**config.mk**
```make
export PLATFORM = asap7
export DESIGN_NAME = wb_port_arbiter
export DESIGN_NICKNAME = d
export VERILOG_FILES = /design/src/rtl/wb_port_arbiter.sv
export SDC_FILE = /design/constraint.sdc
export NUM_CORES = 1
export LEC_CHECK = 0
export ABC_AREA = 0
export BUFFER_PORTS_ARGS = -buffer_cell BUFx2_ASAP7_75t_R
export CORE_MARGIN = 1
export CORE_UTILIZATION = 53
export CORNER = TC
export CTS_CLUSTER_SIZE = 28
export DETAILED_ROUTE_END_ITERATION = 12
export HOLD_SLACK_MARGIN = 6.0
export PLACE_DENSITY_LB_ADDON = 0.1
export SETUP_SLACK_MARGIN = 40.0
export SLEW_MARGIN = 20
export SYNTH_ARGS = -nofsm -noshare
export SYNTH_HDL_FRONTEND = slang
export SYNTH_SLANG_ARGS = --single-unit
```
**constraint.sdc**
```tcl
# times in ps, capacitances in fF
create_clock -name clock -period 290 [get_ports clock]
set_clock_uncertainty 10 [all_clocks]
set_input_delay 58 -clock clock [delete_from_list [all_inputs] [get_ports clock]]
set_output_delay 58 -clock clock [all_outputs]
set_load 1 [all_outputs]
```
**src/rtl/wb_port_arbiter.sv**
```systemverilog
// Register-file write-port arbiter: the writeback pipeline has priority, and one
// MDU result is buffered. A starvation limit stalls the pipeline to force the MDU result through.
module wb_port_arbiter #(
  parameter int STARVE_LIMIT = 4
) (
  input  logic        clock,
  input  logic        reset,
  input  logic        pipe_wb_enable,
  input  logic [4:0]  pipe_rd,
  input  logic [31:0] pipe_data,
  output logic        pipe_stall,
  input  logic        mdu_valid,
  input  logic [4:0]  mdu_rd,
  input  logic [31:0] mdu_data,
  output logic        mdu_ready,
  output logic        rf_we,
  output logic [4:0]  rf_rd,
  output logic [31:0] rf_data
);

  // state  | meaning
  // EMPTY  | hold_valid=0, the port belongs to the pipeline
  // HELD   | hold_valid=1, starve_cnt<limit, the pipeline still wins
  // FORCE  | hold_valid=1, starve_cnt==limit, the hold wins and the pipeline stalls
  localparam logic [3:0] LIMIT_CNT = 4'(STARVE_LIMIT);

  logic        hold_valid;
  logic [4:0]  hold_rd;
  logic [31:0] hold_data;
  logic [3:0]  starve_cnt;

  logic pipe_eff;
  logic hold_zero;
  logic force_hold;
  logic hold_gnt;
  logic pipe_gnt;
  logic capture;

  always_comb begin
    pipe_eff   = pipe_wb_enable && (pipe_rd != 5'd0);
    // A held x0 result is dropped without using the port, so the pipeline keeps it.
    hold_zero  = hold_valid && (hold_rd == 5'd0);
    force_hold = hold_valid && !hold_zero && (starve_cnt == LIMIT_CNT);
    hold_gnt   = hold_valid && !hold_zero && (force_hold || !pipe_eff);
    pipe_gnt   = pipe_eff && !hold_gnt;
    pipe_stall = force_hold && pipe_eff;
    mdu_ready  = !hold_valid;
    capture    = mdu_valid && !hold_valid;
  end

  always_ff @(posedge clock or negedge reset) begin
    if (!reset) begin
      hold_valid <= 1'b0;
      hold_rd    <= 5'd0;
      hold_data  <= 32'd0;
      starve_cnt <= 4'd0;
      rf_we      <= 1'b0;
      rf_rd      <= 5'd0;
      rf_data    <= 32'd0;
    end else begin
      rf_we <= hold_gnt || pipe_gnt;
      if (hold_gnt) begin
        rf_rd   <= hold_rd;
        rf_data <= hold_data;
      end else if (pipe_gnt) begin
        rf_rd   <= pipe_rd;
        rf_data <= pipe_data;
      end

      if (capture) begin
        hold_valid <= 1'b1;
        hold_rd    <= mdu_rd;
        hold_data  <= mdu_data;
        starve_cnt <= 4'd0;
      end else if (hold_gnt || hold_zero) begin
        hold_valid <= 1'b0;
        starve_cnt <= 4'd0;
      end else if (hold_valid && pipe_gnt && (starve_cnt != LIMIT_CNT)) begin
        starve_cnt <= starve_cnt + 4'd1;
      end
    end
  end

endmodule

```
# Yosys cells after proc, flatten, opt, wreduce, memory -nomap -nowiden
# Index checks and enable logic that the tools add are counted.
# Widths: inputs -> output; s select.
[word_totals]
in_bits = 78
register_bits = 80
[classes]
eq_ne = 2
reduce_logical = 22
muxes = 9
add_sub_neg = 1
[ops]
columns = ["operator", "count"]
rows = [
  ["$mux 32", 2],
  ["$mux 4", 3],
  ["$logic_and 1x1->1", 10],
  ["$mux 5", 2],
  ["$logic_not 5->1", 1],
  ["$reduce_bool 5->1", 1],
  ["$add 4x1->4 const B", 1],
  ["$eq 4x3->1 const B", 1],
  ["$logic_not 1->1", 4],
  ["$ne 4x3->1 const B", 1],
  ["$reduce_bool 2->1", 2],
  ["$logic_or 1x1->1", 3],
  ["$reduce_bool 3->1", 1],
  ["$mux 1", 2],
]

# Logic depth before layout (Yosys ltp)
# Gate-level depths: netlist of run 1.
[logic_depth]
word_depth = 14
ltp_mapped = 5
depth_no_buf = 4

# Worst setup path before layout of run 1
# Ideal clock, no wire load.
[synth_timing]
path_kind = "input port to flip-flop"
from = "input pipe_rd[4]"
to = "register rf_rd[1]"
path_buffers = 1
cell_stages = 5
setup_slack_ps = 31.3
arrival_ps = 228.2
path_cell_list = "OR5x1 > NAND2x2 > OA21x2 > BUFx6f > AO221x2"
[synth_via]
elab_chain_cells = 8
word_cells_on_any_way = 9
cone_classes = "1 x mux; 8 x reduce/logical"
[synth_rtl]
columns = ["element", "line_no", "rtl"]
rows = [
  ["from (decl)", "9", "input logic [4:0] pipe_rd,"],
  ["$reduce_bool 5->1 *", "40", "pipe_eff = pipe_wb_enable && (pipe_rd != 5'd0);"],
  ["$logic_and 1x1->1 *", "40", ""],
  ["$logic_not 1->1", "44", "hold_gnt = hold_valid && !hold_zero && (force_hold || !pipe_eff);"],
  ["$logic_or 1x1->1", "44", ""],
  ["$logic_and 1x1->1", "44", ""],
  ["$logic_not 1->1", "45", "pipe_gnt = pipe_eff && !hold_gnt;"],
  ["$logic_and 1x1->1", "45", ""],
  ["$reduce_bool 2->1 (no source line)", "--", ""],
  ["to (signal assigned)", "63", "rf_rd <= hold_rd;"],
  ["to (signal assigned)", "66", "rf_rd <= pipe_rd;"],
  ["to (decl)", "17", "output logic [4:0] rf_rd,"],
]
# Every way passes the cells marked *; elsewhere a longest branch is shown, timed or not.
# A chain may end at the register's enable or synchronous reset.

# Final worst setup path of run 1
[layout_timing]
from = "register hold_rd[2]"
to = "output pipe_stall"
[layout_via]
elab_chain_cells = 6
[layout_rtl]
columns = ["element", "line_no", "rtl"]
rows = [
  ["from (decl)", "28", "logic [4:0] hold_rd;"],
  ["from (signal assigned)", "72", "hold_rd <= mdu_rd;"],
  ["$logic_not 5->1", "42", "hold_zero = hold_valid && (hold_rd == 5'd0);"],
  ["$logic_and 1x1->1", "42", ""],
  ["$logic_not 1->1", "43", "force_hold = hold_valid && !hold_zero && (starve_cnt == LIMIT_CNT);"],
  ["$logic_and 1x1->1 (2 in series)", "43", ""],
  ["$logic_and 1x1->1", "46", "pipe_stall = force_hold && pipe_eff;"],
  ["to (decl)", "11", "output logic pipe_stall,"],
]
# No other way between the ends.

==> results of run 1 <==
[critical path, delay by kind of cell, from the launching register on]
family	cells	cell delay [ps]
and+or+nand+nor	3	87
DFF	1	68
buffers and inverters	1	17
[cells by family (layout without fill, tap and decap cells)]
logic type / Yosys count / after routing
buf+inv: 104 / 323
compound gates: 89 / 89
flops: 80 / 80
simple gates: 55 / 62
xor+xnor: 2 / 2
other cells: 1 / 80
[cells in the final DEF (no fill, tap or decap), types with 2 or more instances in the layout]
cell and n:
AO221x2 3, XNOR2x2 2, OA211x2 6, AO222x2 32, BUFx3 19, AO21x1 39, OA21x2 7, TIEHIx1 80
DFFASRHQNx1 80, BUFx2 195, NOR2x1 2, AO221x1 2, AND3x2 2, AND2x6 2, NAND2x2 2, AND3x1 39
INVx1 79, AND2x4 7, BUFx6f 20, INVx3 5, INVx2 2, AND2x2 2
[flip-flops by register name (all words and copies together) (netlist names)]
signal / count
starve_cnt: 4
hold_rd: 5
rf_rd: 5
hold_data: 32
rf_we: 1
hold_valid: 1
rf_data: 32
[final cells by class]
cell class / count / area [um2] / area share, %
timing repair buffer: 226 / 18.4 / 23.9
tap: 72 / 2.10 / 2.72
clock inverter: 5 / 0.394 / 0.511
inverter: 82 / 3.65 / 4.73
tie: 80 / 3.50 / 4.54
sequential: 80 / 30.3 / 39.3
clock buffer: 10 / 0.831 / 1.08
multi-input combinational: 153 / 17.9 / 23.2
[layer usage]
metal	track usage, %	vias up	wire length [um]
M3	20.8	458	654
M6	0	0	0
M7	0	-	0
M5	4.66	0	73
M2	25.9	2432	439
M4	3.25	73	200
M1	-	1671	-
[metrics by stage]
step	setup slack (ps)	total power, mW	setup TNS [ps]	hold WS [ps]	utilization, %
final	-16.3	0.954	-16.3	9.61	79.8
after global routing	-24.5	0.984	-24.5	6.05	79.8
after CTS	-14.5	0.931	-14.5	6.02	76.6
after detailed placement	11.8	0.711	0	59.8	68.4
after global placement	14.4	0.707	0	59.6	68.4
after floorplan	31.7	0.628	0	26.8	-
[path summary, 6_finish.rpt]
check | endpoint | slack (ps) | cells after the start
worst max-delay path | pipe_stall | -16 | 4
worst min-delay path | hold_data[17] | 10 | 3
worst max register to register | rf_rd[2] | 11 | 7
worst min register to register | hold_data[25] | 58 | 2
max in group asynchronous | rf_data[13] | 197 | 3
min in group asynchronous | hold_data[30] | 10 | 3
[power groups by stage]
| stage | Clock [mW] | Combinational [mW] | Sequential, mW |
|---|---|---|---|
| after floorplan | 0 | 0.217 | 0.411 |
| after global placement | 0 | 0.293 | 0.414 |
| after detailed placement | 0 | 0.296 | 0.415 |
| after CTS | 0.164 | 0.364 | 0.403 |
| after global routing | 0.174 | 0.404 | 0.406 |
| final | 0.165 | 0.387 | 0.403 |
[what timing repair did]
action | in CTS | in global routing
resized for setup | 37 | 13
gates cloned | 13 | 3
setup buffers | 14 | 4
pin swaps | 28 | 24
hold endpoints to repair | 40 | 45
setup endpoints to repair | 42 | 77
hold buffers | 40 | 30
==> results.md, run 1 <==
* Status: finished with violations
* Violated checks: setup timing
* Share of the synthesized area in the top cell type at between 50% and 60%
* Clock Latency Late Sink at roughly 66 ps
* Via density at 6.55
* Internal power at between 0.6 and 0.7 mW
* Placed Area at between 60 and 70 um2
* Adder-cell share of the synthesized area at 0%
* Largest net degree at the start of global routing at 81
* I/O Buffers at 117
* Commonest register cell after synthesis: DFFASRHQNx1
* Max-slew headroom at a little under half
* Gr usage total at around 11%
* DP HPWL at between 800 and 900 um
* Synth Register Bits at 80
* Share of synthesized registers carrying an async set or reset at between 90% and 100%
* Synth area leader: DFFASRHQNx1
* Post-Syn Instances at approximately 330
* Sw Ratio at between 30% and 40%
* Synth unique cells at 25
* Final worst slack at -16.3 ps
* Ys Warns at 1
* Pleak at 53.0 nW
* Cell area after layout at between 70 and 80 um2
* Nets at between 700 and 800
* CTS root buffer: BUFx2
* Gate power share at about two fifths
* Die ar. at ~140 um2
* Vert. Die Dim at roughly 12 um
* Final hold viol count at 0
* DRT Pass-1 Iters at 6
* Drt wl/cell at 1.93 um
* Worst Min Path Start: mdu_data[17]
* Crit path DAT at 238 ps
* Power Dens Cells at 12400 mW/mm2
* Vias in the first global route at ~4200
* N_diodes at 0
* Switching power at about 0.32 mW
* Crit path kind: reg2out
* Simple-Gate Fraction of Synth Area at approximately a tenth
* Hold crit path type: in2reg
* First-pass GRT wire length at around 2100 um
* Crit end category: output port
* Share of power burned in registers at a little over two fifths
* Post-route ant nets at 0
* Worst-Margin Slew at about 170 ps
* Grt total ovfl at 0
* Largest family of logic cells by synthesized area: compound AO/OA/AOI/OAI gates
* Chip width at 12.0 um
* Layout Cells excl Fill at 708
* 1st-iter DRT viols at 133
* Sequence of cells on the critical path: AND5x1 > NOR2x1 > AND3x2 > BUFx3
* IO Pins at about 120
* Clock share of power at about 17%
* Post-Place Cells at 589
* Syn Area/Cell at 0.159 um2
* CP peak stage delay at 68 ps
* Residual DRC at 0
* Sink Count at 80
* Compound-cell area share of the yosys netlist at a little over a fifth
* Layout area overhead at 46.1%
* CP startpoint: hold_rd[2]
* Starting Density at between 50% and 60%
* Synth Cell Area at about 53 um2
* RR Startpoint: hold_rd[2]
* Core area at between 90 and 100 um2
* Worst VDD drop at roughly 0.0042 V
* Vias post-DR at around 4600
* Clock Pin Slew Worst Setup and Hold Paths at 39 ps
* Fillers at around 440
* Slowest-stage cell, CP: DFFASRHQNx1
* Unrepaired setup endpoints after global routing: true
* CP required at 222 ps
* Routability Congestion at around 0.54
* CP Launch Type: register
* Deepest clock path buffer count at 2
* Xor-xnor portion of the synthesized cell area at less than 1%
* Max Slew Vio Count at 0
* Fmax at about 3.3 GHz
* Commonest cells post-synth: INVx1, DFFASRHQNx1, AND3x1, AO21x1, AO222x2
* Final min period at between 300 and 400 ps
* Num CTS Buffers at 9
* Final setup viols at 1
* H-tree depth at 3
* Ranking of synthesized cells by area: DFFASRHQNx1, AO222x2, INVx1
* Rows at 36
* Share of the yosys chip area belonging to registers at a little under three fifths
* Routed wire length at about 1400 um
* Fin crit share at 106%
* Layout cell share with drive strength beyond 1 at 49.1%
* Crit Path Max Fanout at 2
* CTS tree: built
* Max-cap viol count at 0
* Most frequent cell after synthesis: INVx1
(Power assumes the default switching activity.)
==> run 2, diff against run 1 <==
--- a/config.mk
+++ b/config.mk
@@ -6,7 +6,7 @@
 export NUM_CORES = 1
 export LEC_CHECK = 0
 export ABC_AREA = 0
-export BUFFER_PORTS_ARGS = -buffer_cell BUFx2_ASAP7_75t_R
+export BUFFER_PORTS_ARGS = -buffer_cell BUFx3_ASAP7_75t_R
 export CORE_MARGIN = 1
 export CORE_UTILIZATION = 53
 export CORNER = TC
==> results.md, run 2 (same netlist as run 1, synthesis figures left out) <==
* Max-cap viol count at 0
* Vias in the first global route at around 4200
* H-tree depth at 3
* Vias post-DR at ~4500
* Slowest-stage cell, CP: DFFASRHQNx1
* Commonest non-fill, non-tap cells in the layout: BUFx3, INVx1, DFFASRHQNx1, TIEHIx1, BUFx2
* Cell area after layout at slightly below 80 um2
* Sink Count at 80
* Status: finished with violations
* Deepest clock path buffer count at 2
* Commonest non-fill, non-tap cell in the layout: BUFx3
* Power Dens Cells at roughly 13000 mW/mm2
* Crit Path Max Fanout at 2
* Worst-Margin Slew at around 110 ps
* N_diodes at 0
* Final min period at roughly 310 ps
* Grt total ovfl at 0
* IO Pins at roughly 120
* Hold path endpoint: hold_data[11]
* Worst VDD drop at approximately 0.0043 V
* Largest net degree at the start of global routing at 34
* Crit path DAT at about 240 ps
* Crit path kind: reg2out
* CP Launch Type: register
* Fillers at approximately 460
* Layout area overhead at 46.8%
* Gr usage total at between 10% and 20%
* Worst Min Path Start: mdu_data[11]
* Post-route ant nets at 0
* Num CTS Buffers at 9
* CTS tree: built
* First-pass GRT wire length at 2080 um
* Hold crit path type: in2reg
* Nets at about 700
* Max Slew Vio Count at 0
* CP peak stage delay at around 74 ps
* Layout cell share with drive strength beyond 1 at a little under half
* Final worst slack at -20.5 ps
* Final setup viols at 1
* Largest registers: hold_data (32), rf_data (32)
* Placed Area at 67.9 um2
* Residual DRC at 0
* Routed wire length at 1320 um
* Max-slew headroom at ~66%
* Core area at around 97 um2
* 1st-iter DRT viols at 141
* Rows at 36
* CTS root buffer: BUFx2
* DRT Pass-1 Iters at 4
* I/O Buffers at 117
* Hold depth at 3
* Fin crit share at 107%
* Flop2flop setup slack at a little under 8 ps
* Vert. Die Dim at roughly 12 um
* Fmax at about 3.2 GHz
* Sequence of cells on the critical path: AND5x2 > NOR2x1 > AND3x2 > BUFx3
* Clock Pin Slew Worst Setup and Hold Paths at approximately 41 ps
* Total Power at roughly 1 mW
* Drt wl/cell at ~1.9 um
* DP HPWL at around 860 um
* Crit end category: output port
* Routability Congestion at around 0.54
* CP required at ~220 ps
* Reg2Reg Capture Point: rf_data[31]
* Final hold viol count at 0
* Via density at about 6.4
* Chip width at about 12 um
* RR Startpoint: hold_rd[2]
* Violated checks: setup timing
* Unrepaired setup endpoints after global routing: true
* Starting Density at between 50% and 60%
* Reg2Reg Depth at 6
* Pleak at between 50 and 60 nW
* Die ar. at ~140 um2
* Clock Latency Late Sink at ~66 ps
## run 2: worst max-delay path, delay by kind of cell, from the launching register on
| kind | cells | cell delay [ps] |
|---|---|---|
| DFF | 1 | 74 |
| and+or+nand+nor | 3 | 84 |
| buffers and inverters | 1 | 17 |
## run 2: repair_timing
item	in CTS	in global routing
hold buffers	59	11
pin swaps	7	1
gates cloned	5	1
resized for setup	17	6
hold endpoints to repair	83	11
endpoints found under the setup margin	42	62
setup buffers	12	1
## run 2: worst max-delay path by stage
stage	from	end	slack, ps
floorplan	pipe_rd[4]	rf_rd[1]	32
global placement	pipe_rd[4]	rf_rd[1]	18
detailed placement	pipe_rd[4]	rf_rd[2]	15
CTS	hold_rd[2]	pipe_stall	-16
global route	hold_rd[2]	pipe_stall	-26
finish	hold_rd[2]	pipe_stall	-20
## run 2: power by group
| group | switching (mW) | total [mW] | internal [mW] |
|---|---|---|---|
| Sequential | 0.0266 | 0.404 | 0.378 |
| Combinational | 0.174 | 0.379 | 0.205 |
| Clock | 0.115 | 0.205 | 0.0903 |
## run 2: routing by layer
metal,track usage (%),vias up,routed length (um)
M4,2.76,80,168
M1,-,1639,-
M3,22.3,417,648
M5,4.26,0,72
M2,25.6,2335,430
M6,0,0,0
M7,0,-,0
## run 2: metrics by stage
step / instances / hold slack (ps) / TNS, ps / setup slack, ps / util (%)
after global routing: 694 / 6.02 / -26.0 / -26.0 / 80.2
after CTS: 681 / 6.01 / -16.1 / -16.1 / 78.9
final: 694 / 9.23 / -20.5 / -20.5 / 80.2
after detailed placement: 589 / 60.2 / 0 / 15.3 / 70.3
after global placement: 589 / 59.4 / 0 / 17.8 / 70.3
after floorplan: 410 / 26.8 / 0 / 31.7 / -
## run 2: area by class of cell
class	count	area (um2)	share of cell area, %
clock inverters	3	0.233	0.301
well taps	72	2.10	2.71
tie cells	80	3.50	4.52
clock buffers	13	1.44	1.86
inverters	82	3.62	4.67
flip-flops and latches	80	30.3	39.2
repair buffers	214	18.6	24.0
multi-input cells	150	17.6	22.7
==> run 3, diff against run 2 <==
--- a/config.mk
+++ b/config.mk
@@ -15,6 +15,8 @@
 export HOLD_SLACK_MARGIN = 6.0
 export PLACE_DENSITY_LB_ADDON = 0.1
 export SETUP_SLACK_MARGIN = 40.0
+export SKIP_CTS_REPAIR_TIMING = 1
+export SKIP_LAST_GASP = 1
 export SLEW_MARGIN = 20
 export SYNTH_ARGS = -nofsm -noshare
 export SYNTH_HDL_FRONTEND = slang
==> results.md, run 3 (same netlist as run 1, synthesis figures left out) <==
* Status: finished with violations
* Violated checks: setup timing
* DP HPWL at 861 um
* Power Dens Cells at roughly 13000 mW/mm2
* Largest net degree at the start of global routing at 37
* Reg2Reg Capture Point: rf_data[31]
* Final min period at between 300 and 400 ps
* DRT Pass-1 Iters at 4
* IO Pins at around 120
* Deepest clock path buffer count at 2
* Total Power at slightly below 1 mW
* Wl on M2 at about 430 um
* Layout cell share with drive strength beyond 1 at between 40% and 50%
* TNS Setup at -18.6 ps
* CTS tree: built
* Layout area overhead at 46.2%
* WL M3 at roughly 640 um
* N_diodes at 0
* Final hold viol count at 0
* Unrepaired setup endpoints after global routing: true
* CP required at between 200 and 250 ps
* RR Startpoint: hold_rd[1]
* Hold crit path type: in2async
* Final worst slack at -18.6 ps
* Grt total ovfl at 0
* Crit end category: output port
* Reg2Reg Depth at 6
* Routed wl M4 at between 150 and 200 um
* Vias post-DR at 4462
* Gr usage total at 9.91%
* 1st-iter DRT viols at about 150
* Flop2flop setup slack at 9 ps
* Residual DRC at 0
* First-pass GRT wire length at around 1900 um
* Post-Place Cells at between 500 and 600
* Worst VDD drop at 0.00417 V
* Placed Area at roughly 68 um2
* Fmax at around 3.2 GHz
* Clock Latency Late Sink at around 67 ps
* Pre-CTS setup slack at between 15 and 20 ps
* Commonest non-fill, non-tap cells in the layout: BUFx3, INVx1, BUFx2, DFFASRHQNx1, TIEHIx1
* Num CTS Buffers at 9
* Sink Count at 80
* CTS root buffer: BUFx2
* Max-slew headroom at between 60% and 70%
* Fin crit share at 106%
* Layout Cells excl Fill at about 700
* Nets at between 600 and 700
* Cell area after layout at ~77 um2
* Vias in the first global route at roughly 3800
* Clock Pin Slew Worst Setup and Hold Paths at 38 ps
* Max Slew Vio Count at 0
* Post-route ant nets at 0
* Crit path DAT at about 240 ps
* Rows at 36
* Commonest non-fill, non-tap cell in the layout: BUFx3
* CP Launch Type: register
* Drt wl/cell at approximately 1.9 um
* Chip width at 12.0 um
* Routability Congestion at 0.538
* Core area at approximately 97 um2
* Pleak at roughly 54 nW
* Starting Density at about 55%
* Routed wire length at ~1300 um
* Largest registers: hold_data (32), rf_data (32)
* Final setup viols at 1
* Fillers at 460
* Via density at 6.44
* Worst-Margin Slew at 113 ps
* H-tree depth at 3
* Vert. Die Dim at 12.0 um
* Crit Path Max Fanout at 4
* Max-cap viol count at 0
* Crit path kind: reg2out
* I/O Buffers at 117
* Die ar. at about 140 um2
==> run 3: where the power goes <==
group	internal (mW)	leakage, nW	switching [mW]
Clock	0.0902	2.03	0.114
Sequential	0.378	13.7	0.0282
Combinational	0.200	38.4	0.170
Total	0.668	54.1	0.312
==> run 3: through the flow <==
stage | utilization [%] | hold WS (ps)
after floorplan | - | 26.8
after global placement | 70.3 | 59.4
after detailed placement | 70.3 | 60.2
after CTS | 72.0 | -18.8
after global routing | 79.8 | 5.46
final | 79.8 | 9.22
==> run 3: how the worst max path moves through the flow <==
| stage | from | endpoint | slack (ps) | depth (start not counted) |
|---|---|---|---|---|
| finish | hold_rd[1] | pipe_stall | -19 | 4 |
| global route | hold_rd[1] | pipe_stall | -27 | 4 |
| CTS | starve_cnt[2] | pipe_stall | -37 | 4 |
| detailed placement | pipe_rd[4] | rf_rd[2] | 15 | 6 |
| global placement | pipe_rd[4] | rf_rd[1] | 18 | 6 |
| floorplan | pipe_rd[4] | rf_rd[1] | 32 | 5 |
==> run 3: layout make-up <==
class	instances	area, um2	area share, %
clock buffers	13	1.44	1.87
clock inverters	3	0.233	0.303
inverters	82	3.63	4.71
multi-input cells	149	17.5	22.7
flip-flops and latches	80	30.3	39.3
well taps	72	2.10	2.72
tie cells	80	3.50	4.54
repair buffers	214	18.4	23.9
==> run 3: worst max-delay path: stages, from the launching register on <==
cell,delay [ps]
DFFASRHQNx1,73
AND5x2,40
NOR2x2,14
AND3x2,30
BUFx3,17
==> run 3: metal layers <==
layer / vias to the layer above / track usage, % / part of all wire (%)
M7: - / 0 / 0
M6: 0 / 0 / 0
M5: 0 / 4.40 / 5.0
M4: 77 / 2.70 / 13
M3: 420 / 19.0 / 49
M2: 2329 / 22.8 / 33
M1: 1636 / - / -
